**config.mk**
```make
export PLATFORM = asap7
export DESIGN_NAME = key_event_queue
export DESIGN_NICKNAME = d
export VERILOG_FILES = /design/src/rtl/key_evt_pkg.sv /design/src/rtl/key_evt_fifo.sv /design/src/rtl/key_event_queue.sv
export SDC_FILE = /design/constraint.sdc
export NUM_CORES = 1
export LEC_CHECK = 0
export BUFFER_PORTS_ARGS = -buffer_cell BUFx2_ASAP7_75t_R
export CORE_ASPECT_RATIO = 2
export CORE_MARGIN = 1
export CORE_UTILIZATION = 60
export CORNER = TC
export CTS_CLUSTER_SIZE = 25
export DETAILED_ROUTE_END_ITERATION = 8
export GPL_ROUTABILITY_DRIVEN = 0
export PLACE_DENSITY = 0.86
export SLEW_MARGIN = 10
export SYNTH_ARGS = -nofsm -noshare
export SYNTH_HDL_FRONTEND = slang
export SYNTH_SLANG_ARGS = --single-unit
```
**constraint.sdc**
```tcl
# times in ps, capacitances in fF
create_clock -name clk -period 441 [get_ports clk]
set_input_delay 44.1 -clock clk [delete_from_list [all_inputs] [get_ports clk]]
set_output_delay 44.1 -clock clk [all_outputs]
set_load 10 [all_outputs]
```
**src/rtl/key_evt_pkg.sv**
```systemverilog
// Shared constants for the key event queue: event type codes, FSM state
// encoding and the key-code width.
package key_evt_pkg;

  localparam int KCODE_W = 3;
  localparam int ETYPE_W = 2;
  localparam int EVT_W   = ETYPE_W + KCODE_W;

  localparam logic [ETYPE_W-1:0] EVT_SHORT    = 2'b00;
  localparam logic [ETYPE_W-1:0] EVT_LONG     = 2'b01;
  localparam logic [ETYPE_W-1:0] EVT_REPEAT   = 2'b10;
  localparam logic [ETYPE_W-1:0] EVT_LONG_REL = 2'b11;

  typedef enum logic [2:0] {
    IDLE     = 3'd0,
    CAPTURE  = 3'd1,
    HELD     = 3'd2,
    REPEAT   = 3'd3,
    WAIT_REL = 3'd4
  } key_state_e;

endpackage

```
**src/rtl/key_evt_fifo.sv**
```systemverilog
// Show-ahead event FIFO with a sticky overflow flag for pushes dropped while full.
// Handshake: an entry leaves the FIFO on a clock edge where valid_o && pop_i.
module key_evt_fifo
  import key_evt_pkg::*;
#(
  parameter int DEPTH = 4
) (
  input  logic             clk,
  input  logic             reset_n,
  input  logic             push_i,
  input  logic [EVT_W-1:0] push_data_i,
  input  logic             pop_i,
  input  logic             clr_ovf_i,
  output logic             valid_o,
  output logic [EVT_W-1:0] head_o,
  output logic             overflow_o
);

  localparam int AW = $clog2(DEPTH);
  localparam logic [AW:0] FULL_CNT = (AW + 1)'(DEPTH);

  logic [EVT_W-1:0] mem_q [DEPTH];
  logic [AW-1:0]    wr_ptr_q, rd_ptr_q;
  logic [AW:0]      count_q, count_d;
  logic             overflow_q, overflow_d;
  logic             full, empty, do_pop, wr_en;

  assign full   = (count_q == FULL_CNT);
  assign empty  = (count_q == '0);
  assign do_pop = pop_i && !empty;
  // A pop on the same edge frees the slot, so a push into a full FIFO still lands.
  assign wr_en  = push_i && (!full || do_pop);

  always_comb begin
    count_d    = count_q;
    overflow_d = overflow_q;
    unique case ({wr_en, do_pop})
      2'b10:   count_d = count_q + 1'b1;
      2'b01:   count_d = count_q - 1'b1;
      default: count_d = count_q;
    endcase
    if (push_i && !wr_en)  overflow_d = 1'b1;
    else if (clr_ovf_i)    overflow_d = 1'b0;
  end

  always_ff @(posedge clk or negedge reset_n) begin
    if (!reset_n) begin
      wr_ptr_q   <= '0;
      rd_ptr_q   <= '0;
      count_q    <= '0;
      overflow_q <= 1'b0;
    end else begin
      if (wr_en)  wr_ptr_q <= wr_ptr_q + 1'b1;
      if (do_pop) rd_ptr_q <= rd_ptr_q + 1'b1;
      count_q    <= count_d;
      overflow_q <= overflow_d;
    end
  end

  always_ff @(posedge clk) begin
    if (wr_en) mem_q[wr_ptr_q] <= push_data_i;
  end

  assign valid_o    = !empty;
  assign head_o     = empty ? '0 : mem_q[rd_ptr_q];
  assign overflow_o = overflow_q;

endmodule

```
**src/rtl/key_event_queue.sv**
```systemverilog
// Turns debounced press/release ticks into SHORT/LONG/REPEAT/LONG_RELEASE
// events timed on a 1 ms base, and queues them for the menu logic.
module key_event_queue
  import key_evt_pkg::*;
#(
  parameter int TICK_DIV  = 22118,
  parameter int LONG_MS   = 1000,
  parameter int REPEAT_MS = 200,
  parameter int DEPTH     = 4
) (
  input  logic               clk,
  input  logic               reset_n,
  input  logic               press_tick,
  input  logic               release_tick,
  input  logic [KCODE_W-1:0] kcode,
  input  logic               evt_ready,
  output logic               evt_valid,
  output logic [KCODE_W-1:0] evt_code,
  output logic [ETYPE_W-1:0] evt_type,
  output logic               overflow,
  input  logic               clr_overflow,
  output logic               key_held
);

  localparam int PW = (TICK_DIV > 1) ? $clog2(TICK_DIV) : 1;
  localparam int HW = $clog2(LONG_MS + 1);
  localparam int RW = $clog2(REPEAT_MS + 1);
  localparam logic [PW-1:0] PRE_LAST  = PW'(TICK_DIV - 1);
  localparam logic [HW-1:0] HOLD_LAST = HW'(LONG_MS - 1);
  localparam logic [RW-1:0] RPT_LAST  = RW'(REPEAT_MS - 1);

  key_state_e         state_q, state_d;
  logic [PW-1:0]      pre_cnt_q, pre_cnt_d;
  logic [HW-1:0]      hold_cnt_q, hold_cnt_d;
  logic [RW-1:0]      rpt_cnt_q, rpt_cnt_d;
  logic [KCODE_W-1:0] code_q, code_d;
  logic               ms_tick, push;
  logic [ETYPE_W-1:0] push_type;
  logic [EVT_W-1:0]   head;

  assign ms_tick = (pre_cnt_q == PRE_LAST);

  always_comb begin
    state_d    = state_q;
    pre_cnt_d  = ms_tick ? '0 : pre_cnt_q + 1'b1;
    hold_cnt_d = hold_cnt_q;
    rpt_cnt_d  = rpt_cnt_q;
    code_d     = code_q;
    push       = 1'b0;
    push_type  = EVT_SHORT;
    unique case (state_q)
      IDLE: begin
        if (press_tick) state_d = CAPTURE;
      end
      CAPTURE: begin
        // Restarting the prescaler here makes the first ms tick land exactly TICK_DIV edges in.
        code_d     = kcode;
        hold_cnt_d = '0;
        rpt_cnt_d  = '0;
        pre_cnt_d  = '0;
        state_d    = (kcode == '0) ? WAIT_REL : HELD;
      end
      HELD: begin
        if (ms_tick) hold_cnt_d = hold_cnt_q + 1'b1;
        if (release_tick) begin
          push    = 1'b1;
          state_d = IDLE;
        end else if (ms_tick && hold_cnt_q == HOLD_LAST) begin
          push      = 1'b1;
          push_type = EVT_LONG;
          state_d   = REPEAT;
        end
      end
      REPEAT: begin
        if (ms_tick) rpt_cnt_d = rpt_cnt_q + 1'b1;
        if (release_tick) begin
          push      = 1'b1;
          push_type = EVT_LONG_REL;
          state_d   = IDLE;
        end else if (ms_tick && rpt_cnt_q == RPT_LAST) begin
          push      = 1'b1;
          push_type = EVT_REPEAT;
          rpt_cnt_d = '0;
        end
      end
      WAIT_REL: begin
        if (release_tick) state_d = IDLE;
      end
      default: state_d = IDLE;
    endcase
  end

  always_ff @(posedge clk or negedge reset_n) begin
    if (!reset_n) begin
      state_q    <= IDLE;
      pre_cnt_q  <= '0;
      hold_cnt_q <= '0;
      rpt_cnt_q  <= '0;
      code_q     <= '0;
    end else begin
      state_q    <= state_d;
      pre_cnt_q  <= pre_cnt_d;
      hold_cnt_q <= hold_cnt_d;
      rpt_cnt_q  <= rpt_cnt_d;
      code_q     <= code_d;
    end
  end

  key_evt_fifo #(.DEPTH(DEPTH)) u_fifo (
    .clk         (clk),
    .reset_n     (reset_n),
    .push_i      (push),
    .push_data_i ({push_type, code_q}),
    .pop_i       (evt_ready),
    .clr_ovf_i   (clr_overflow),
    .valid_o     (evt_valid),
    .head_o      (head),
    .overflow_o  (overflow)
  );

  assign evt_code = head[KCODE_W-1:0];
  assign evt_type = head[EVT_W-1:KCODE_W];
  assign key_held = (state_q == HELD) || (state_q == REPEAT);

endmodule
```
**asap7_excerpts/config.mk**
```make
# Excerpt of asap7/config.mk
# A value set with ?= is a default, which the design's own settings replace.
export DONT_USE_CELLS          = *x1p*_ASAP7* *xp*_ASAP7*
export DONT_USE_CELLS          += SDF* ICG*
export PLACE_DENSITY ?= 0.60
export MIN_ROUTING_LAYER       ?= M2
export MIN_CLK_ROUTING_LAYER   ?= M4
export MAX_ROUTING_LAYER       ?= M7
```
**asap7_excerpts/tech.lef**
```lef
# Excerpt of asap7/lef/asap7_tech_1x_201209.lef
LAYER M1
  TYPE ROUTING ;
  DIRECTION VERTICAL ;
  PITCH 0.036 ;
  WIDTH 0.018 ;
END M1
LAYER M2
  TYPE ROUTING ;
  DIRECTION HORIZONTAL ;
  WIDTH 0.018 ;
  PITCH 0.045 0.036 ;
END M2
LAYER M3
  TYPE ROUTING ;
  DIRECTION VERTICAL ;
  PITCH 0.036 ;
  WIDTH 0.018 ;
END M3
LAYER M4
  TYPE ROUTING ;
  DIRECTION HORIZONTAL ;
  PITCH 0.048 ;
  WIDTH 0.024 ;
END M4
LAYER M5
  TYPE ROUTING ;
  DIRECTION VERTICAL ;
  PITCH 0.048 ;
  WIDTH 0.024 ;
END M5
LAYER M6
  TYPE ROUTING ;
  DIRECTION HORIZONTAL ;
  PITCH 0.064 ;
  WIDTH 0.032 ;
END M6
LAYER M7
  TYPE ROUTING ;
  DIRECTION VERTICAL ;
  PITCH 0.064 ;
  WIDTH 0.032 ;
  TYPE ROUTING ;
  DIRECTION VERTICAL ;
END M7
# Excerpt of asap7/lef/asap7sc7p5t_28_R_1x_220121a.lef
SITE asap7sc7p5t
  CLASS CORE ;
  SIZE 0.054 BY 0.270 ;
END asap7sc7p5t
```
**asap7_excerpts/setRC.tcl**
```tcl
# Excerpt of asap7/setRC.tcl
# Resistance in kohm and capacitance in fF, per um of wire. Final timing uses extracted values instead.
set_layer_rc -layer M2 -resistance 4.62311E-02 -capacitance 1.84542E-01
set_layer_rc -layer M3 -resistance 3.63251E-02 -capacitance 1.53955E-01
set_layer_rc -layer M4 -resistance 2.03083E-02 -capacitance 1.89434E-01
set_layer_rc -layer M5 -resistance 1.93005E-02 -capacitance 1.71593E-01
set_layer_rc -layer M6 -resistance 1.18619E-02 -capacitance 1.76146E-01
set_layer_rc -layer M7 -resistance 1.25311E-02 -capacitance 1.47030E-01
set_wire_rc -signal -resistance 3.23151E-02 -capacitance 1.73323E-01
set_wire_rc -clock -resistance 5.13971E-02 -capacitance 1.44549E-01
```
**asap7_excerpts/cells.lib**
```liberty
/* An excerpt, not the whole library; the values are those that the flow read. Cells: for some kinds
   of gate, the type with the most instances after synthesis of the first run. It also covers part
   of the worst setup path after layout of the first run. Delay tables are given for some arcs of
   that path, cut to the rows and columns near its slews and loads. Of an arc's conditions, only
   those that set its delay on the path are kept. Units and nominal conditions, the same in each
   file, are given once. Everything else is left out. */
/* asap7/lib/NLDM/asap7sc7p5t_AO_RVT_TT_nldm_211120.lib.gz */
library (asap7sc7p5t_AO_RVT_TT_nldm_211120) {
  delay_model : table_lookup;
  capacitive_load_unit (1,ff);
  leakage_power_unit : "1pW";
  time_unit : "1ps";
  voltage_unit : "1V";
  nom_temperature : 25;
  nom_voltage : 0.7;
  operating_conditions (PVT_0P7V_25C) {
    process : 1;
    temperature : 25;
    voltage : 0.7;
  }
  lu_table_template (delay_template_7x7_x1) {
    variable_1 : input_net_transition;
    variable_2 : total_output_net_capacitance;
  }
  cell (AO32x1_ASAP7_75t_R) {
    area : 0.11664;
    pin (Y) {
      direction : output;
      function : "(A1 * A2 * A3) + (B1 * B2)";
      timing () {
        related_pin : "A1";
        timing_sense : positive_unate;
        timing_type : combinational;
        when : "(A2 * A3 * B1 * !B2)";
        cell_fall (delay_template_7x7_x1) {
          index_1 ("40, 80, 160");
          index_2 ("0.72, 1.44");
          values ( \
            "35.1016, 38.5225", \
            "42.2387, 45.8623", \
            "52.9263, 56.8324" \
          );
        }
      }
    }
    pin (A1) {
      direction : input;
      capacitance : 0.502399;
    }
    pin (A2) {
      direction : input;
      capacitance : 0.416872;
    }
    pin (A3) {
      direction : input;
      capacitance : 0.465327;
    }
    pin (B1) {
      direction : input;
      capacitance : 0.443051;
    }
    pin (B2) {
      direction : input;
      capacitance : 0.401133;
    }
  }
}
/* asap7/lib/NLDM/asap7sc7p5t_INVBUF_RVT_TT_nldm_220122.lib.gz */
library (asap7sc7p5t_INVBUF_RVT_TT_nldm_211120) {
  lu_table_template (delay_template_7x7_x1) {
    variable_1 : input_net_transition;
    variable_2 : total_output_net_capacitance;
  }
  cell (BUFx3_ASAP7_75t_R) {
    area : 0.08748;
    pin (Y) {
      direction : output;
      function : "A";
      timing () {
        related_pin : "A";
        timing_sense : positive_unate;
        timing_type : combinational;
        cell_fall (delay_template_7x7_x1) {
          index_1 ("5, 10, 20, 40");
          index_2 ("11.52, 23.04");
          values ( \
            "29.2754, 41.9648", \
            "30.9962, 43.6936", \
            "34.4761, 47.1618", \
            "41.1153, 53.6814" \
          );
        }
      }
    }
    pin (A) {
      direction : input;
      capacitance : 0.62959;
    }
  }
  cell (INVx1_ASAP7_75t_R) {
    area : 0.04374;
    leakage_power () {
      value : 51.1588;
    }
    pin (Y) {
      direction : output;
      function : "!A";
    }
    pin (A) {
      direction : input;
      capacitance : 0.619928;
    }
  }
}
/* asap7/lib/NLDM/asap7sc7p5t_SEQ_RVT_TT_nldm_220123.lib */
library (asap7sc7p5t_SEQ_RVT_TT_nldm_220123) {
  lu_table_template (delay_template_7x7) {
    variable_1 : input_net_transition;
    variable_2 : total_output_net_capacitance;
  }
  cell (DFFASRHQNx1_ASAP7_75t_R) {
    area : 0.37908;
    leakage_power () {
      value : 288.555;
    }
    pin (QN) {
      direction : output;
      function : "IQN";
      timing () {
        related_pin : "CLK";
        timing_sense : non_unate;
        timing_type : rising_edge;
        cell_fall (delay_template_7x7) {
          index_1 ("20, 40");
          index_2 ("0.72, 1.44, 2.88");
          values ( \
            "57.3852, 63.2169, 72.3062", \
            "63.0432, 68.8819, 77.9739" \
          );
        }
      }
    }
    pin (CLK) {
      direction : input;
      capacitance : 0.462899;
    }
    pin (D) {
      direction : input;
      capacitance : 0.561679;
    }
    pin (RESETN) {
      direction : input;
      capacitance : 0.73979;
    }
    pin (SETN) {
      direction : input;
      capacitance : 1.07945;
    }
    ff (IQN,IQNN) {
      clear : "!SETN";
      clocked_on : "CLK";
      next_state : "!D";
      preset : "!RESETN";
    }
  }
}
/* asap7/lib/NLDM/asap7sc7p5t_SIMPLE_RVT_TT_nldm_211120.lib.gz */
library (asap7sc7p5t_SIMPLE_RVT_TT_nldm_211120) {
  lu_table_template (delay_template_7x7_x1) {
    variable_1 : input_net_transition;
    variable_2 : total_output_net_capacitance;
  }
  cell (NAND2x1_ASAP7_75t_R) {
    area : 0.08748;
    leakage_power () {
      value : 91.2355;
    }
    pin (Y) {
      direction : output;
      function : "(!A) + (!B)";
    }
    pin (A) {
      direction : input;
      capacitance : 0.990183;
    }
    pin (B) {
      direction : input;
      capacitance : 0.990331;
    }
  }
  cell (NOR2x1_ASAP7_75t_R) {
    area : 0.08748;
    pin (Y) {
      direction : output;
      function : "(!A * !B)";
      timing () {
        related_pin : "A";
        timing_sense : negative_unate;
        timing_type : combinational;
        cell_rise (delay_template_7x7_x1) {
          index_1 ("40, 80, 160");
          index_2 ("2.88, 5.76");
          values ( \
            "27.3509, 39.1046", \
            "34.468, 48.3573", \
            "43.7216, 61.7229" \
          );
        }
      }
    }
    pin (A) {
      direction : input;
      capacitance : 1.00136;
    }
    pin (B) {
      direction : input;
      capacitance : 1.01718;
    }
  }
  cell (OR3x1_ASAP7_75t_R) {
    area : 0.08748;
    leakage_power () {
      value : 98.7865;
    }
    pin (Y) {
      direction : output;
      function : "(A) + (B) + (C)";
    }
    pin (A) {
      direction : input;
      capacitance : 0.591509;
    }
    pin (B) {
      direction : input;
      capacitance : 0.553062;
    }
    pin (C) {
      direction : input;
      capacitance : 0.553348;
    }
  }
  cell (OR5x1_ASAP7_75t_R) {
    area : 0.11664;
    pin (Y) {
      direction : output;
      function : "(A) + (B) + (C) + (D) + (E)";
      timing () {
        related_pin : "C";
        timing_sense : positive_unate;
        timing_type : combinational;
        cell_fall (delay_template_7x7_x1) {
          index_1 ("20, 40");
          index_2 ("2.88, 5.76");
          values ( \
            "57.9767, 69.8347", \
            "61.8386, 73.7033" \
          );
        }
      }
    }
    pin (A) {
      direction : input;
      capacitance : 0.516661;
    }
    pin (B) {
      direction : input;
      capacitance : 0.469667;
    }
    pin (C) {
      direction : input;
      capacitance : 0.468006;
    }
    pin (D) {
      direction : input;
      capacitance : 0.468636;
    }
    pin (E) {
      direction : input;
      capacitance : 0.505944;
    }
  }
}
```
* After elaboration in Yosys (flattened, before gate mapping)
Memories as Yosys holds them, arrays and structs flattened.
Index checks and enable logic that the tools add are counted.
** Word-level totals
- Register bits after elaboration :: 47
- Memory bits (writable) :: 20
- Memories :: 1
** Memories
- u_fifo.mem_q :: words 4, bits a word 5, rd ports 1, clocked after Yosys merged registers in 0, wr ports 1, RTL line key_evt_fifo.sv:22 : logic [EVT_W-1:0] mem_q [DEPTH];
** Operators by class
- $add $sub $neg :: 7
- Equality and inequality tests :: 14
- Multiplexer cells :: 30
- Reduce and logical (&&, ||, !) cells :: 20
** Operators with widths (count)
- 15-bit two-way mux :: 2
- 8-bit two-way mux :: 3
- 10-bit one-hot mux with 2 select lines :: 1
- 8-bit one-hot mux with 2 select lines :: 1
- 15-bit by 1-bit adder with 15-bit output (second input constant) :: 1
- 15-bit equality test (second input constant) :: 1
- 3-bit two-way mux :: 5
- 3-bit one-hot mux with 4 select lines :: 1
- 10-bit by 1-bit adder with 10-bit output (second input constant) :: 1
- 10-bit equality test (second input constant) :: 1
- 1-bit two-way mux :: 10
- 10-bit two-way mux :: 1
- 3-bit logical NOT :: 3
- 8-bit by 1-bit adder with 8-bit output (second input constant) :: 1
- 8-bit equality test (second input constant) :: 1
- 2-bit nonzero test :: 4
- 3-bit by 2-bit equality test with 1-bit output (second input constant) :: 2
- 3-bit equality test (second input constant) :: 2
- 3-bit one-hot mux with 2 select lines :: 1
- 1-bit logical AND :: 5
- 5-bit two-way mux :: 1
- 2-bit by 1-bit adder with 2-bit output (second input constant) :: 2
- 2-bit two-way mux :: 2
- 2-bit inequality test (second input constant) :: 2
- 14 further kinds :: 17

* Longest topological paths before layout
Gate-level depths: netlist of the first run.
- Word-level depth :: 9
- Depth in mapped cells :: 9

* Modules after synthesis
From an unflattened synthesis of the first run, not the netlist that was laid out.
** Unflattened totals
- Cell total of the unflattened synthesis :: 381
- Area, all modules :: 52.182 um^2
** Modules (own cells, without submodules)
- key_event_queue :: instances 1, cells each 219, area an instance 30.851 um^2, seq. area each 14.784 um^2
- key_evt_fifo :: instances 1, cells each 162, area an instance 21.331 um^2, seq. area each 8.865 um^2

* Worst setup path after synthesis of the first run
Ideal clock, no wire load.
- Path type :: register to register
- From :: register pre_cnt_q[0]
- To :: register u_fifo.count_q[0]
- Data arrival time :: 396.2 ps
- Required time :: 414.1 ps
- Slack :: 17.9 ps
- Stages on the path, launching flop included :: 10
- Path through :: DFFASRHQNx1 OR2x2 OR5x1 OR5x1 OR4x1 AO32x1 BUFx6f BUFx6f OR3x1 NAND3x1
** Between the ends
- Longest elaborated chain between the ends :: 8
** Ends and longest elaborated chain
- start, declared :: RTL line key_event_queue.sv:33 : logic [PW-1:0] pre_cnt_q, pre_cnt_d;
- start signal, assigned :: RTL line key_event_queue.sv:102 : pre_cnt_q <= pre_cnt_d;
- 15-bit equality test * :: RTL line key_event_queue.sv:41 : assign ms_tick = (pre_cnt_q == PRE_LAST);
- 1-bit logical AND, on equally long branches :: RTL line key_event_queue.sv:80, key_event_queue.sv:68
- 1-bit two-way mux, on equally long branches :: RTL line key_event_queue.sv:80, key_event_queue.sv:68
- 1-bit two-way mux, on equally long branches :: RTL line key_event_queue.sv:76, key_event_queue.sv:65
- 1-bit one-hot mux with 2 select lines * :: RTL line key_event_queue.sv:51 : unique case (state_q)
- 1-bit logical AND * :: RTL line key_evt_fifo.sv:32 : assign wr_en = push_i && (!full || do_pop);
- 2-bit by 1-bit equality test with 1-bit output or 2-bit equality test (tied branches) :: RTL line key_evt_fifo.sv:37 : unique case ({wr_en, do_pop})
- 3-bit one-hot mux with 2 select lines or 2-bit nonzero test (tied branches)
- end signal, assigned :: RTL line key_evt_fifo.sv:55 : count_q <= count_d;
- end, declared :: RTL line key_evt_fifo.sv:24 : logic [AW:0] count_q, count_d;
Mark *: on every way between the ends. The rest lies on a longest branch, timed or not.
A chain may end at the register's enable or synchronous reset.

* Worst setup path after layout of the first run
- From :: register pre_cnt_q[5]
- To :: memory u_fifo.mem_q[0][3] (netlist bit)
** Between the ends
- Longest elaborated chain between the ends :: 8
** Ends and longest elaborated chain
- 15-bit equality test * :: RTL line key_event_queue.sv:41
- 1-bit logical AND, on equally long branches :: RTL line key_event_queue.sv:80, key_event_queue.sv:68
- 1-bit two-way mux, on equally long branches :: RTL line key_event_queue.sv:80, key_event_queue.sv:68
- 1-bit two-way mux, on equally long branches :: RTL line key_event_queue.sv:76, key_event_queue.sv:65
- 1-bit one-hot mux with 2 select lines :: RTL line key_event_queue.sv:51
- 1-bit logical AND :: RTL line key_evt_fifo.sv:32
- 1-bit two-way mux :: RTL line key_evt_fifo.sv:61 : if (wr_en) mem_q[wr_ptr_q] <= push_data_i;
- 1-bit two-way mux (not written as such) :: RTL line key_evt_fifo.sv:61
- end, declared :: RTL line key_evt_fifo.sv:22
Marks and branches as above.

* Cells and area after synthesis of the first run, for the excerpt's cell types
** Cells by type
- DFFASRHQNx1 :: count 47, area of all instances 17.817 um^2
- INVx1 :: count 43, area of all instances 1.881 um^2
- OR3x1 :: count 33, area of all instances 2.887 um^2
- NAND2x1 :: count 32, area of all instances 2.799 um^2
- NOR2x1 :: count 16, area of all instances 1.400 um^2
- OR5x1 :: count 8, area of all instances 0.933 um^2
- AO32x1 :: count 3, area of all instances 0.350 um^2
- BUFx3 :: count 1, area of all instances 0.087 um^2
- other types (25) :: count 203, area of all instances 25.034 um^2
- all cells :: count 386, area of all instances 53.188 um^2

* Worst setup path after layout of the first run, arc by arc
Loads are pin plus wire capacitance. Wire resistance can move a delay away from a plain table lookup.
** Start of the path
- Path type :: register to register
- Clock arrival at the launching flip-flop :: 61.2 ps
** Arc by arc
- DFFASRHQNx1 :: arc CLK to QN, edges rise to fall, input wire delay 0.0 ps, input slew 21.6 ps, load capacitance 2.17 fF, arc delay 68.2 ps, output arrival 129.4 ps
- OR2x2 :: arc B to Y, edges fall to fall, input wire delay 0.1 ps, input slew 33.7 ps, load capacitance 3.20 fF, arc delay 35.4 ps, output arrival 164.9 ps
- OR5x1 :: arc E to Y, edges fall to fall, input wire delay 0.4 ps, input slew 17.8 ps, load capacitance 1.36 fF, arc delay 51.9 ps, output arrival 217.2 ps
- OR5x1 :: arc C to Y, edges fall to fall, input wire delay 0.2 ps, input slew 21.2 ps, load capacitance 3.20 fF, arc delay 59.4 ps, output arrival 276.8 ps
- OR4x1 :: arc D to Y, edges fall to fall, input wire delay 0.4 ps, input slew 34.9 ps, load capacitance 4.27 fF, arc delay 57.9 ps, output arrival 335.0 ps
- AO32x1 :: arc A1 to Y, edges fall to fall, input wire delay 0.4 ps, input slew 40.9 ps, load capacitance 0.67 fF, arc delay 35.0 ps, output arrival 370.4 ps
- BUFx3 :: arc A to Y, edges fall to fall, input wire delay 0.0 ps, input slew 11.6 ps, load capacitance 20.89 fF, arc delay 39.4 ps, output arrival 409.8 ps
- NOR2x1 :: arc A to Y, edges fall to rise, input wire delay 5.0 ps, input slew 58.2 ps, load capacitance 5.21 fF, arc delay 40.7 ps, output arrival 455.6 ps
- OA21x2 :: arc A2 to Y, edges rise to rise, input wire delay 0.2 ps, input slew 56.0 ps, load capacitance 0.63 fF, arc delay 31.2 ps, output arrival 486.9 ps
** At the end point
- Data arrival time :: 486.9 ps
- Required time :: 491.3 ps
- Slack :: 4.4 ps

==> run summary, run 1 <==
The flow ran to the end, and the final reports show no timing, DRC or antenna violations. Clock latency on the worst-skew pair, taken at its later pin, is 62 ps. The TritonCTS sink count came out at 67.

The final total negative setup slack is 0 ps. The net switching power figure is 0.318 mW. The maximum count of clock buffers along a single path is 2. Of the cells placed in the final design, the portion with a size suffix greater than 1 is 0.252. TritonCTS built the clock tree.

The worst clock skew on the final layout is 4.74 ps. For the worst flop-to-flop path, the logic depth is 8. In the global route stage, overall resource usage came out at 0.0835. After clock tree synthesis, the setup repair step added 0 buffers. The worst setup path is launched from a flip-flop. Broken down by cell family, the worst path's largest delay share belongs to simple AND/OR/NAND/NOR gates. A synthesized cell averages 0.138 um2. Along the worst path, the maximum fanout reaches 27.

The register-to-register setup slack came out at 4 ps. The clock root buffer master is BUFx4. The critical path in this run is classified as reg -> reg. The relative contribution of the clock network to total power came out at 0.180. The arrival time at the worst endpoint is 487 ps. The per-cell via count in the routed design came out at 6.43. The largest net degree at the start of global routing came out at 48. The library cells used most frequently in the layout, excluding fill and tap cells, are DFFASRHQNx1, TIEHIx1, INVx1, OR3x1, NAND2x1. The share of the Yosys chip area taken by registers is 0.445. The total overflow left after global routing is 0.

The total of max-cap violations came out at 0. The cell count of the worst hold path is 2. The slowest stage of the critical path belongs to the cell DFFASRHQNx1. The overall via count from detail_route is 3569.

Summed over all nets, the half-perimeter wirelength after detailed placement is 639 um. The count of different cell masters after synthesis came out at 33. The post-cts sizing count came out at 0. The quantity of I/O buffers inserted on ports came out at 16. The signal on the critical path passes through OR2x2 -> OR5x1 -> OR5x1 -> OR4x1 -> AO32x1 -> BUFx3 -> NOR2x1 -> OA21x2.

The endpoint required time on the critical path came out at 491 ps. The share of the clock period used by the worst path after layout is 0.990. The detailed router's first-iteration violation count is 53. The endpoint of the worst hold-timing path is code_q[0]$_DFFE_PN0P_. Pin placement for this block handled 17 I/O pins. The tightest min-delay check is of the in -> reg type. The post-synthesis instance area came out at 53.2 um2. Setup repair after global routing could not meet its margin everywhere. The count of buffering cells on the critical path with inverters included came out at 1. The worst register-to-register path begins at pre_cnt_q[5]$_DFF_PN0_.

The clock transition at the register clock pins on the worst setup and hold paths after CTS came out at 22 ps. Timing would allow up to 2290 MHz. STA classifies the critical path endpoint as a flip-flop. The global-route wire length before repair came out at 1.43 mm. The number of nets at the end of the flow came out at 461. In this run the most critical hold path is launched from kcode[0]. The share of total power dissipated in sequential elements is 0.366. The H-tree generated during clock tree synthesis spans 3 levels.

The mean routed wirelength per cell is 1.52 um. The share of total power dissipated in combinational logic is 0.454. After floorplanning, the core was sized to cover 87.2 um2. The number of warnings issued by yosys is 1. The worst hold slack after final layout came out at 3.78 ps. In this run the power density over the cells is 12800 nW/um2. The die covers 133 um2.

The first detailed-routing pass took 3 iterations. The switching portion of total power is 0.410. The worst slew slack as a fraction of its limit came out at 0.368. The total power consumption of the routed design came out at 0.776 mW. Synthesis produced 386 cells.

The number of max-slew violations in the final report is 0. The repair_antennas step left the layout with diodes totalling 0. The number of clock buffers inserted by TritonCTS came out at 9.

The worst vdd rail ir drop came out at 3720 uV. The measured slew at the worst slew-check pin came out at 202 ps. Relative to the synthesized area, the layout overhead comes to 14.0%.

The final period demand of the worst path came out at 437 ps. The most numerous cell type found on the critical path is OR5x1. The final hold violation count is 0. Measured on the finished design, the core utilization comes to 0.695. The routed wire length came out at 846 um.

The number of global-route vias before repair came to 3284. For this run, design rule violations remaining after detail routing come to 0. The final setup violation count is 0. The die outline width is 8.66 um. The internal power of the cells came out at 0.458 mW. The post-detailed-route count of antenna-violating nets came out at 0.

The reg-to-reg endpoint is u_fifo.mem_q[0][3]$_DFFE_PP_. In this run the static leakage power is 41.8 nW. The die span in y is 15.3 um.

The initial utilization of the core area, before any placement, comes to 0.610. The peak per-stage delay on the critical path came out at 68 ps. The standard-cell row count is 49. In this run, synthesis produced a sequential element count of 67.
[logic make-up (layout without fill, tap and decap cells)]
logic type      after synthesis  in the layout  share of synthesized area
simple gates                158            158                      0.276
other cells                   1             47                   0.000822
flops                        67             67                      0.445
buf+inv                      58             83                     0.0589
xor+xnor                      9              9                     0.0271
compound gates               93             93                      0.193
[metal layers]
metal	up-vias	wire length, um	track usage
M7	-	0	0
M6	0	0	0
M5	0	18	0.0273
M4	21	63	0.0243
M3	160	435	0.172
M2	1963	329	0.184
M1	1425	-	-
[what timing repair did]
item	4_1_cts	5_1_grt
hold endpoints to repair	0	2
hold buffers	0	2
setup endpoints to repair	0	3
[state kept, by name (all words and copies together), names as in the netlist]
name,flops
code_q,3
hold_cnt_q,10
pre_cnt_q,15
rpt_cnt_q,8
state_q,3
u_fifo.count_q,3
u_fifo.mem_q,20
u_fifo.overflow_o,1
u_fifo.rd_ptr_q,2
u_fifo.wr_ptr_q,2
[worst reg2reg max path: cells and delay by family, from the launching register on]
family          cells  stage delay [ps]
compound gates      2               67
buf+inv             1               39
flops               1               68
simple gates        5              251
[worst max-delay path by stage]
| stage | start | to | slack [ps] | cells past startpoint |
|---|---|---|---|---|
| final | pre_cnt_q[5]$_DFF_PN0_ | u_fifo.mem_q[0][3]$_DFFE_PP_ | 4 | 8 |
| after global routing | pre_cnt_q[5]$_DFF_PN0_ | u_fifo.mem_q[0][3]$_DFFE_PP_ | -3 | 8 |
| after CTS | pre_cnt_q[5]$_DFF_PN0_ | u_fifo.mem_q[0][3]$_DFFE_PP_ | 7 | 8 |
| after detailed placement | pre_cnt_q[5]$_DFF_PN0_ | u_fifo.mem_q[0][3]$_DFFE_PP_ | 8 | 8 |
| after global placement | pre_cnt_q[5]$_DFF_PN0_ | u_fifo.mem_q[0][3]$_DFFE_PP_ | 13 | 8 |
| after floorplan | pre_cnt_q[0]$_DFF_PN0_ | u_fifo.count_q[0]$_DFFE_PN0P_ | 18 | 9 |
[synth_stat cells, drive strengths merged]
master	n	area, um2
OR2	13	1.14
OR3	33	2.89
BUF	15	1.25
AND2	11	0.962
AND3	23	2.01
DFFHQN	20	5.83
OA21	28	2.86
NAND2	32	2.80
OAI22	1	0.146
OR4	13	1.33
NOR2	17	1.55
AO21	16	1.40
AO221	1	0.146
AO22	3	0.394
XOR2	4	0.642
OR5	8	0.933
OA211	12	1.40
AND5	1	0.117
DFFASRHQN	47	17.8
AOI21	15	1.75
OAI21	12	1.40
TIEHI	1	0.0437
INV	43	1.88
AND4	3	0.306
AO32	3	0.350
AO31	1	0.233
AOI211	1	0.175
XNOR2	5	0.802
NOR3	1	0.160
NAND3	3	0.481
[final cells by class]
class                           count  area, um2
Clock buffer                       16       1.97
Fill cell                         444       26.6
Inverter                           43       1.88
Multi-Input combinational cell    260       26.4
Sequential cell                    67       23.6
Tap cell                           98       2.86
Tie cell                           47       2.06
Timing Repair Buffer               24       1.84
[power groups by stage]
stage | sequential, mW | clock, mW | combinational, mW
after floorplan | 0.267 | 0 | 0.330
after global placement | 0.288 | 0 | 0.350
after detailed placement | 0.289 | 0 | 0.352
after CTS | 0.284 | 0.141 | 0.353
after global routing | 0.288 | 0.148 | 0.368
final | 0.284 | 0.140 | 0.352
[through the flow]
| stage | setup WS (ps) | std cells | instance area [um2] |
|---|---|---|---|
| final | 4.42 | 555 | 60.6 |
| after global placement | 12.9 | 537 | 58.5 |
| after CTS | 7.31 | 553 | 60.5 |
| after detailed placement | 8.35 | 537 | 58.5 |
| after global routing | -3.36 | 555 | 60.6 |
| after floorplan | 17.9 | 432 | 55.2 |
(Power assumes the default switching activity.)
==> run 2: changes to the inputs <==
--- a/config.mk
+++ b/config.mk
@@ -7,7 +7,7 @@
 export LEC_CHECK = 0
 export BUFFER_PORTS_ARGS = -buffer_cell BUFx2_ASAP7_75t_R
 export CORE_ASPECT_RATIO = 2
-export CORE_MARGIN = 1
+export CORE_MARGIN = 3
 export CORE_UTILIZATION = 60
 export CORNER = TC
 export CTS_CLUSTER_SIZE = 25
==> run 2 against run 1 <==
Net effect:
- core utilization up 2.2 points
- critical path type unchanged
- setup slack better by 11 ps
- largest power group unchanged
- wire length up 20%
==> run summary, run 2 (synthesized netlist as in run 1, its figures left out) <==
The final hold violation count came out at 0. The total die area is 244 um2. The count of boundary I/O pins came out at 17. The quantity of I/O buffers inserted on ports came out at 16. The achievable clock frequency came out at 2350 MHz. The routed length on M3 came out at 622 um. For this block, the via count after detailed routing is 3642. The maximum count of clock buffers along a single path is 2.

The number of global-route vias before repair is 3586. The class of the tightest hold or removal check is in -> reg. The number of hold buffers added after cts is 0. The TritonCTS sink count is 67. The worst setup path startpoint is pre_cnt_q[5]$_DFF_PN0_. The finished layout holds 554 standard cells, fillers aside. TritonCTS built the clock tree. In this run, CTS created clock tree buffers numbering 9. The post-cts sizing count came out at 0. Subtracting the final worst setup slack from the clock period gives 425 ps. Walking the worst path, the cells encountered are OR2x2 -> OR5x1 -> OR5x1 -> OR4x1 -> AO32x1 -> BUFx3 -> NOR2x1 -> OA21x2. The worst slew slack as a fraction of its limit came out at 0.304. The sum of overflow across all layers after global routing is 0.

The launching element type of the critical path is a flip-flop. In the layout the commonest cells are DFFASRHQNx1, TIEHIx1, INVx1, OR3x1, NAND2x1. The detailed placement HPWL is 794 um. The worst clock skew on the final layout is 3.76 ps. IR analysis of the VDD net gives a maximum drop of 3180 uV.

The standard-cell row count came out at 48. At the worst endpoint, the arrival time is 476 ps. The ratio of cells with drive above 1 in the final layout came out at 0.253. After detailed routing, the number of remaining DRC violations is 0.

The instance count after placement with tap cells included came out at 537. The end point of the critical path is u_fifo.mem_q[2][3]$_DFFE_PP_. The worst register-to-register path has a setup slack of 16 ps.

Along the worst path, the maximum fanout reaches 27. The wire length on M4 came out at 62 um. At the end of the flow, the number of nets in the layout was 462. The flow ran to the end, and the final reports show no timing, DRC or antenna violations. The total number of H-tree levels came out at 3. The total power consumption of the routed design is 0.823 mW.

The latest clock arrival within the worst-skew pair is 63 ps. The number of antenna diodes in the final layout is 0. The relative area change from synthesis to final layout came out at 15.2%. The filler cell count in the final layout is 444. Setup repair after global routing left no endpoint under its margin.

The core area came out at 85.4 um2. In the final layout, the multi-input gates occupy 26.4 um2. In this run the critical register-to-register path is launched from pre_cnt_q[5]$_DFF_PN0_. The standard cell area after detailed placement came out at 58.6 um2.

The largest single stage delay on the critical path is 70 ps. The register with the most flip-flops in the layout has 20 of them. Across the run, the number of max-cap violations was 0. The endpoint required time on the critical path is 492 ps. The starting utilization of the core area came out at 0.623. The buffer count from post-CTS setup fixing came out at 0. The detailed router's first-iteration violation count came out at 99. The floorplan step set the die width to 12.7 um. The final design instance area without fill came out at 61.3 um2. The register with the most flip-flops in the final layout is u_fifo.mem_q. In this run the remaining antenna-violating nets after routing total 0. The clock transition at the register clock pins on the worst setup and hold paths after CTS came out at 22 ps. For this run, the detailed router's first-pass iteration total came to 4.

The leakage component of the power is 43.1 nW. The mean routed wirelength per cell came out at 1.83 um. The reg-to-reg endpoint is u_fifo.mem_q[2][3]$_DFFE_PP_.

The cell with the largest stage delay on the worst path is DFFASRHQNx1. The power density over the cells came out at 13400 nW/um2. The kind of cell with the highest combined delay along the critical path is simple AND/OR/NAND/NOR gates. The die span in y is 19.3 um. The worst setup path is captured at a flip-flop. The measured slew at the worst slew-check pin is 223 ps. The largest registers in the layout are u_fifo.mem_q: 20 flops, pre_cnt_q: 15 flops, hold_cnt_q: 10 flops. The critical path is of the reg -> reg type. Entering global routing, the biggest net connects 48 pins. The global-route wire length before repair is 1.64 mm. The final setup violation count is 0. Dividing the detail-routed via count by the number of cells gives 6.57. The tree is rooted in a BUFx4.

The global-route usage over all layers came out at 0.0509. The routed length on M2 came out at 300 um. The number of max-slew violations in the final report is 0.

The share of the clock period used by the worst path after layout came out at 0.964. The number of stages on the worst setup path is 8. For this block, the routed nets add up to 1.02 mm of wire. The count of buffering cells on the critical path with inverters included is 1. The final total negative setup slack is 0 ps.

By instance count, the cell type seen most on the critical path is OR5x1. The sequential cells in the finished layout cover a total of 23.6 um2. The number of cells on the worst reg-to-reg path is 8.
==> run 2: changes by cell type in the layout (fill, tap and decap cells not counted), sizes merged <==
| cell | before | now |
|---|---|---|
| INV | 43 | 46 |
| BUF | 40 | 38 |
==> run 2: layout make-up <==
| cell class | instances | area share |
|---|---|---|
| clock buffers | 13 | 0.0383 |
| tie cells | 47 | 0.0336 |
| inverters | 43 | 0.0307 |
| multi-input cells | 260 | 0.430 |
| repair buffers | 25 | 0.0317 |
| well taps | 96 | 0.0457 |
| clock inverters | 3 | 0.00357 |
| flip-flops and latches | 67 | 0.386 |
==> run 2: worst min path at each step <==
| stage | start | endpoint | cells after the start |
|---|---|---|---|
| 4_1_cts | clr_overflow | u_fifo.overflow_o$_DFFE_PN0P_ | 3 |
| 5_1_grt | clr_overflow | u_fifo.overflow_o$_DFFE_PN0P_ | 3 |
| 3_3_place_gp | u_fifo.mem_q[3][4]$_DFFE_PP_ | u_fifo.mem_q[3][4]$_DFFE_PP_ | 1 |
| 2_1_floorplan | reset_n | code_q[0]$_DFFE_PN0P_ | 0 |
| 6_report | clr_overflow | u_fifo.overflow_o$_DFFE_PN0P_ | 3 |
| 3_5_place_dp | u_fifo.mem_q[3][4]$_DFFE_PP_ | u_fifo.mem_q[3][4]$_DFFE_PP_ | 1 |
==> run 2: layer usage <==
| metal | share of wire | vias to the layer above | GRT usage |
|---|---|---|---|
| M1 | - | 1427 | - |
| M2 | 0.30 | 2045 | 0.0806 |
| M3 | 0.61 | 148 | 0.130 |
| M4 | 0.061 | 22 | 0.0146 |
| M5 | 0.030 | 0 | 0.0172 |
| M6 | 0 | 0 | 0 |
| M7 | 0 | - | 0 |
==> run 2: worst register-to-register path: cells and delay by family, from the launching register on <==
family	cells	stage delay (ps)
DFF	1	70
and+or+nand+nor	5	241
AOI/OAI and AO/OA	2	63
buffers and inverters	1	39
==> run 2: where the power goes <==
part / total [mW] / internal, mW / switching [mW]
sequential: 0.285 / 0.223 / 0.0623
combinational: 0.359 / 0.156 / 0.203
clock: 0.179 / 0.111 / 0.0678
==> run 2: through the flow <==
| stage | util | hold WS (ps) | worst slack, ps |
|---|---|---|---|
| 5_1_grt | 0.717 | 0.410 | 9.44 |
| 3_3_place_gp | 0.686 | 51.6 | 27.2 |
| 6_report | 0.717 | 2.15 | 15.8 |
| 3_5_place_dp | 0.686 | 51.7 | 20.1 |
| 4_1_cts | 0.717 | 0.386 | 19.8 |
| 2_1_floorplan | - | 22.9 | 17.9 |
==> run 3: changes to the inputs <==
==> constraint.sdc (replaced) <==
# times in ps, capacitances in fF
create_clock -name clk -period 410 [get_ports clk]
set_input_delay 41 -clock clk [delete_from_list [all_inputs] [get_ports clk]]
set_output_delay 41 -clock clk [all_outputs]
set_load 10 [all_outputs]
==> run 3 against run 2 <==
Net effect:
- design area grew 0.31%
- critical path depth is the same
- global-route usage is essentially flat
==> run summary, run 3 (synthesized netlist as in run 1, its figures left out) <==
The count of unresolved DRC violations after routing came out at 0. The final total negative setup slack is 0 ps. The latest clock arrival within the worst-skew pair is 63 ps.

The number of global-route vias before repair is 3606. The power density over the cells came out at 13600 nW/um2. The final setup violation count is 0. The core region is 85.4 um2. The quantity of I/O buffers inserted on ports is 16. The routed length on M2 came out at 296 um. Once layout is complete, the cells apart from fillers number 565. In the layout the commonest cells are DFFASRHQNx1, TIEHIx1, INVx1, OR3x1, NAND2x1. Once layout is done, the placed cells without fillers occupy 61.4 um2. The number of nets at the end of the flow came out at 473.

For this design, the CTS-stage hold fixing added 2 buffers. The internal portion of the total power is 0.489 mW. The register with the most flip-flops in the final layout is u_fifo.mem_q.

The global-route wire length before repair is 1.65 mm. The per-cell via count in the routed design is 6.56. The relative area change from synthesis to final layout is 15.5%. Entering global routing, the biggest net connects 48 pins.

The final period demand of the worst path came out at 385 ps. The maximum count of clock buffers along a single path came out at 2. The die outline width came out at 12.7 um.

The worst vdd rail ir drop is 2950 uV. The post-cts sizing count came out at 0. The largest registers in the layout are u_fifo.mem_q: 20 flops, pre_cnt_q: 15 flops, hold_cnt_q: 10 flops. The endpoint required time on the critical path came out at 453 ps. TritonCTS built the clock tree. The TritonCTS sink count came out at 67. The worst slew slack as a fraction of its limit came out at 0.300. The detailed router's first-iteration violation count came out at 83. The mean routed wirelength per cell came out at 1.77 um. The flow ran to the end, and the final reports show no timing, DRC or antenna violations. The filler cell count in the final layout is 481.

The total of max-cap violations came out at 0. The register-to-register setup slack is 25 ps. The total die area came out at 244 um2. The post-detailed-route count of antenna-violating nets came out at 0. Setup repair after global routing left no endpoint under its margin.

Of the total power, the clock network draws 0.170. The critical path class is reg -> reg. The total number of H-tree levels is 3. Post-CTS timing repair inserted 0 buffers for setup. The routed wire length is 1.00 mm. The instance count after placement with tap cells included is 546. STA classifies the critical path startpoint as a flip-flop. After clock tree synthesis, the clock-pin slew on the worst setup and hold paths is 21 ps. The switching portion of total power came out at 0.416. The top layer reached by signal wires is M5. The arrival time at the worst endpoint is 429 ps. The leakage component of the power is 43.6 nW.

The floorplan step set the die height to 19.3 um. Of the available clock period, the critical path in the final layout requires 0.940. The final hold violation count came out at 0. After detailed routing, the M3 layer carries 612 um of wire.

The flip-flop count of the largest register, all copies and words added came out at 20. The clock root buffer master is BUFx4. On the final layout, the worst clock skew is 4.78 ps. For this design the total switching power over the nets is 0.348 mW.

The ratio of cells with drive above 1 in the final layout is 0.271. The achievable clock frequency is 2590 MHz. The total overflow left after global routing is 0. The placed instances occupy a cell area of 59.4 um2. The overall via count from detail_route is 3708.

After detailed routing, the M4 layer carries 62 um of wire. The detailed placement HPWL came out at 793 um. The class of the tightest hold or removal check is in -> reg.

For this run, the total global-route usage over all layers was measured as 0.0513. The element type at the critical path end is a flip-flop. The worst hold slack after final layout came out at 3.39 ps.

The initial utilization of the core area, before any placement, comes to 0.623. The sequential power share came out at 0.362. In this run the core area contains 48 standard-cell rows. The number of iterations in the first detailed-routing pass is 4. Of the total power, combinational logic draws 0.468. The number of max-slew violations in the final report is 0.

The total inserted antenna cells is 0. The count of boundary I/O pins came out at 17. The maximum fanout encountered on the critical timing path is 9. The number of clock buffers inserted by TritonCTS came out at 9. The measured slew at the worst slew-check pin came out at 224 ps.
[run 3: changes by cell type in the layout (fill, tap and decap cells not counted)]
cell | before | now
BUFx3 | 8 | 17
BUFx10 | 0 | 2
INVx3 | 3 | 0
BUFx4f | 1 | 3
BUFx24 | 3 | 0
BUFx2 | 17 | 21
[run 3: final timing paths]
check                                             start                             to  cells past startpoint
setup / recovery                 pre_cnt_q[5]$_DFF_PN0_  u_fifo.count_q[0]$_DFFE_PN0P_                      8
hold / removal                                 kcode[1]          code_q[1]$_DFFE_PN0P_                      2
setup reg to reg                 pre_cnt_q[5]$_DFF_PN0_  u_fifo.count_q[0]$_DFFE_PN0P_                      8
hold reg to reg            u_fifo.mem_q[3][4]$_DFFE_PP_   u_fifo.mem_q[3][4]$_DFFE_PP_                      1
max in group asynchronous                       reset_n  u_fifo.count_q[2]$_DFFE_PN0P_                      1
min in group asynchronous                       reset_n          code_q[0]$_DFFE_PN0P_                      1
[run 3: layout make-up]
cell class | instances | area (um2) | share of cell area
inverters | 43 | 1.88 | 0.0306
tie cells | 47 | 2.06 | 0.0335
flip-flops and latches | 67 | 23.6 | 0.385
clock buffers | 16 | 1.82 | 0.0297
repair buffers | 36 | 2.87 | 0.0467
well taps | 96 | 2.80 | 0.0456
multi-input cells | 260 | 26.4 | 0.429
[run 3: worst max-delay path, stage by stage (launching register included)]
cell and delay, ps:
DFFASRHQNx1 68, OR2x2 35, OR5x1 52, OR5x1 52
OR4x1 43, AO32x1 35, BUFx3 29, OR3x1 35
NAND3x1 13
[run 3: per-stage QoR]
step	total power, mW	worst slack, ps	util
after floorplan	0.644	0.0478	-
after global placement	0.694	29.5	0.696
after detailed placement	0.701	25.1	0.696
after CTS	0.841	26.2	0.719
after global routing	0.868	15.4	0.720
final	0.837	24.5	0.720
[run 3: power groups by stage]
stage	clock (mW)	sequential (mW)	combinational, mW
3_3_place_gp	0	0.307	0.387
4_1_cts	0.144	0.304	0.393
3_5_place_dp	0	0.309	0.392
5_1_grt	0.150	0.309	0.410
2_1_floorplan	0	0.287	0.357
6_report	0.142	0.303	0.392
[run 3: metal layers]
metal,vias up,global-route usage
M5,0,0.0197
M3,168,0.128
M7,-,0
M6,0,0
M2,2069,0.0826
M1,1449,-
M4,22,0.0145
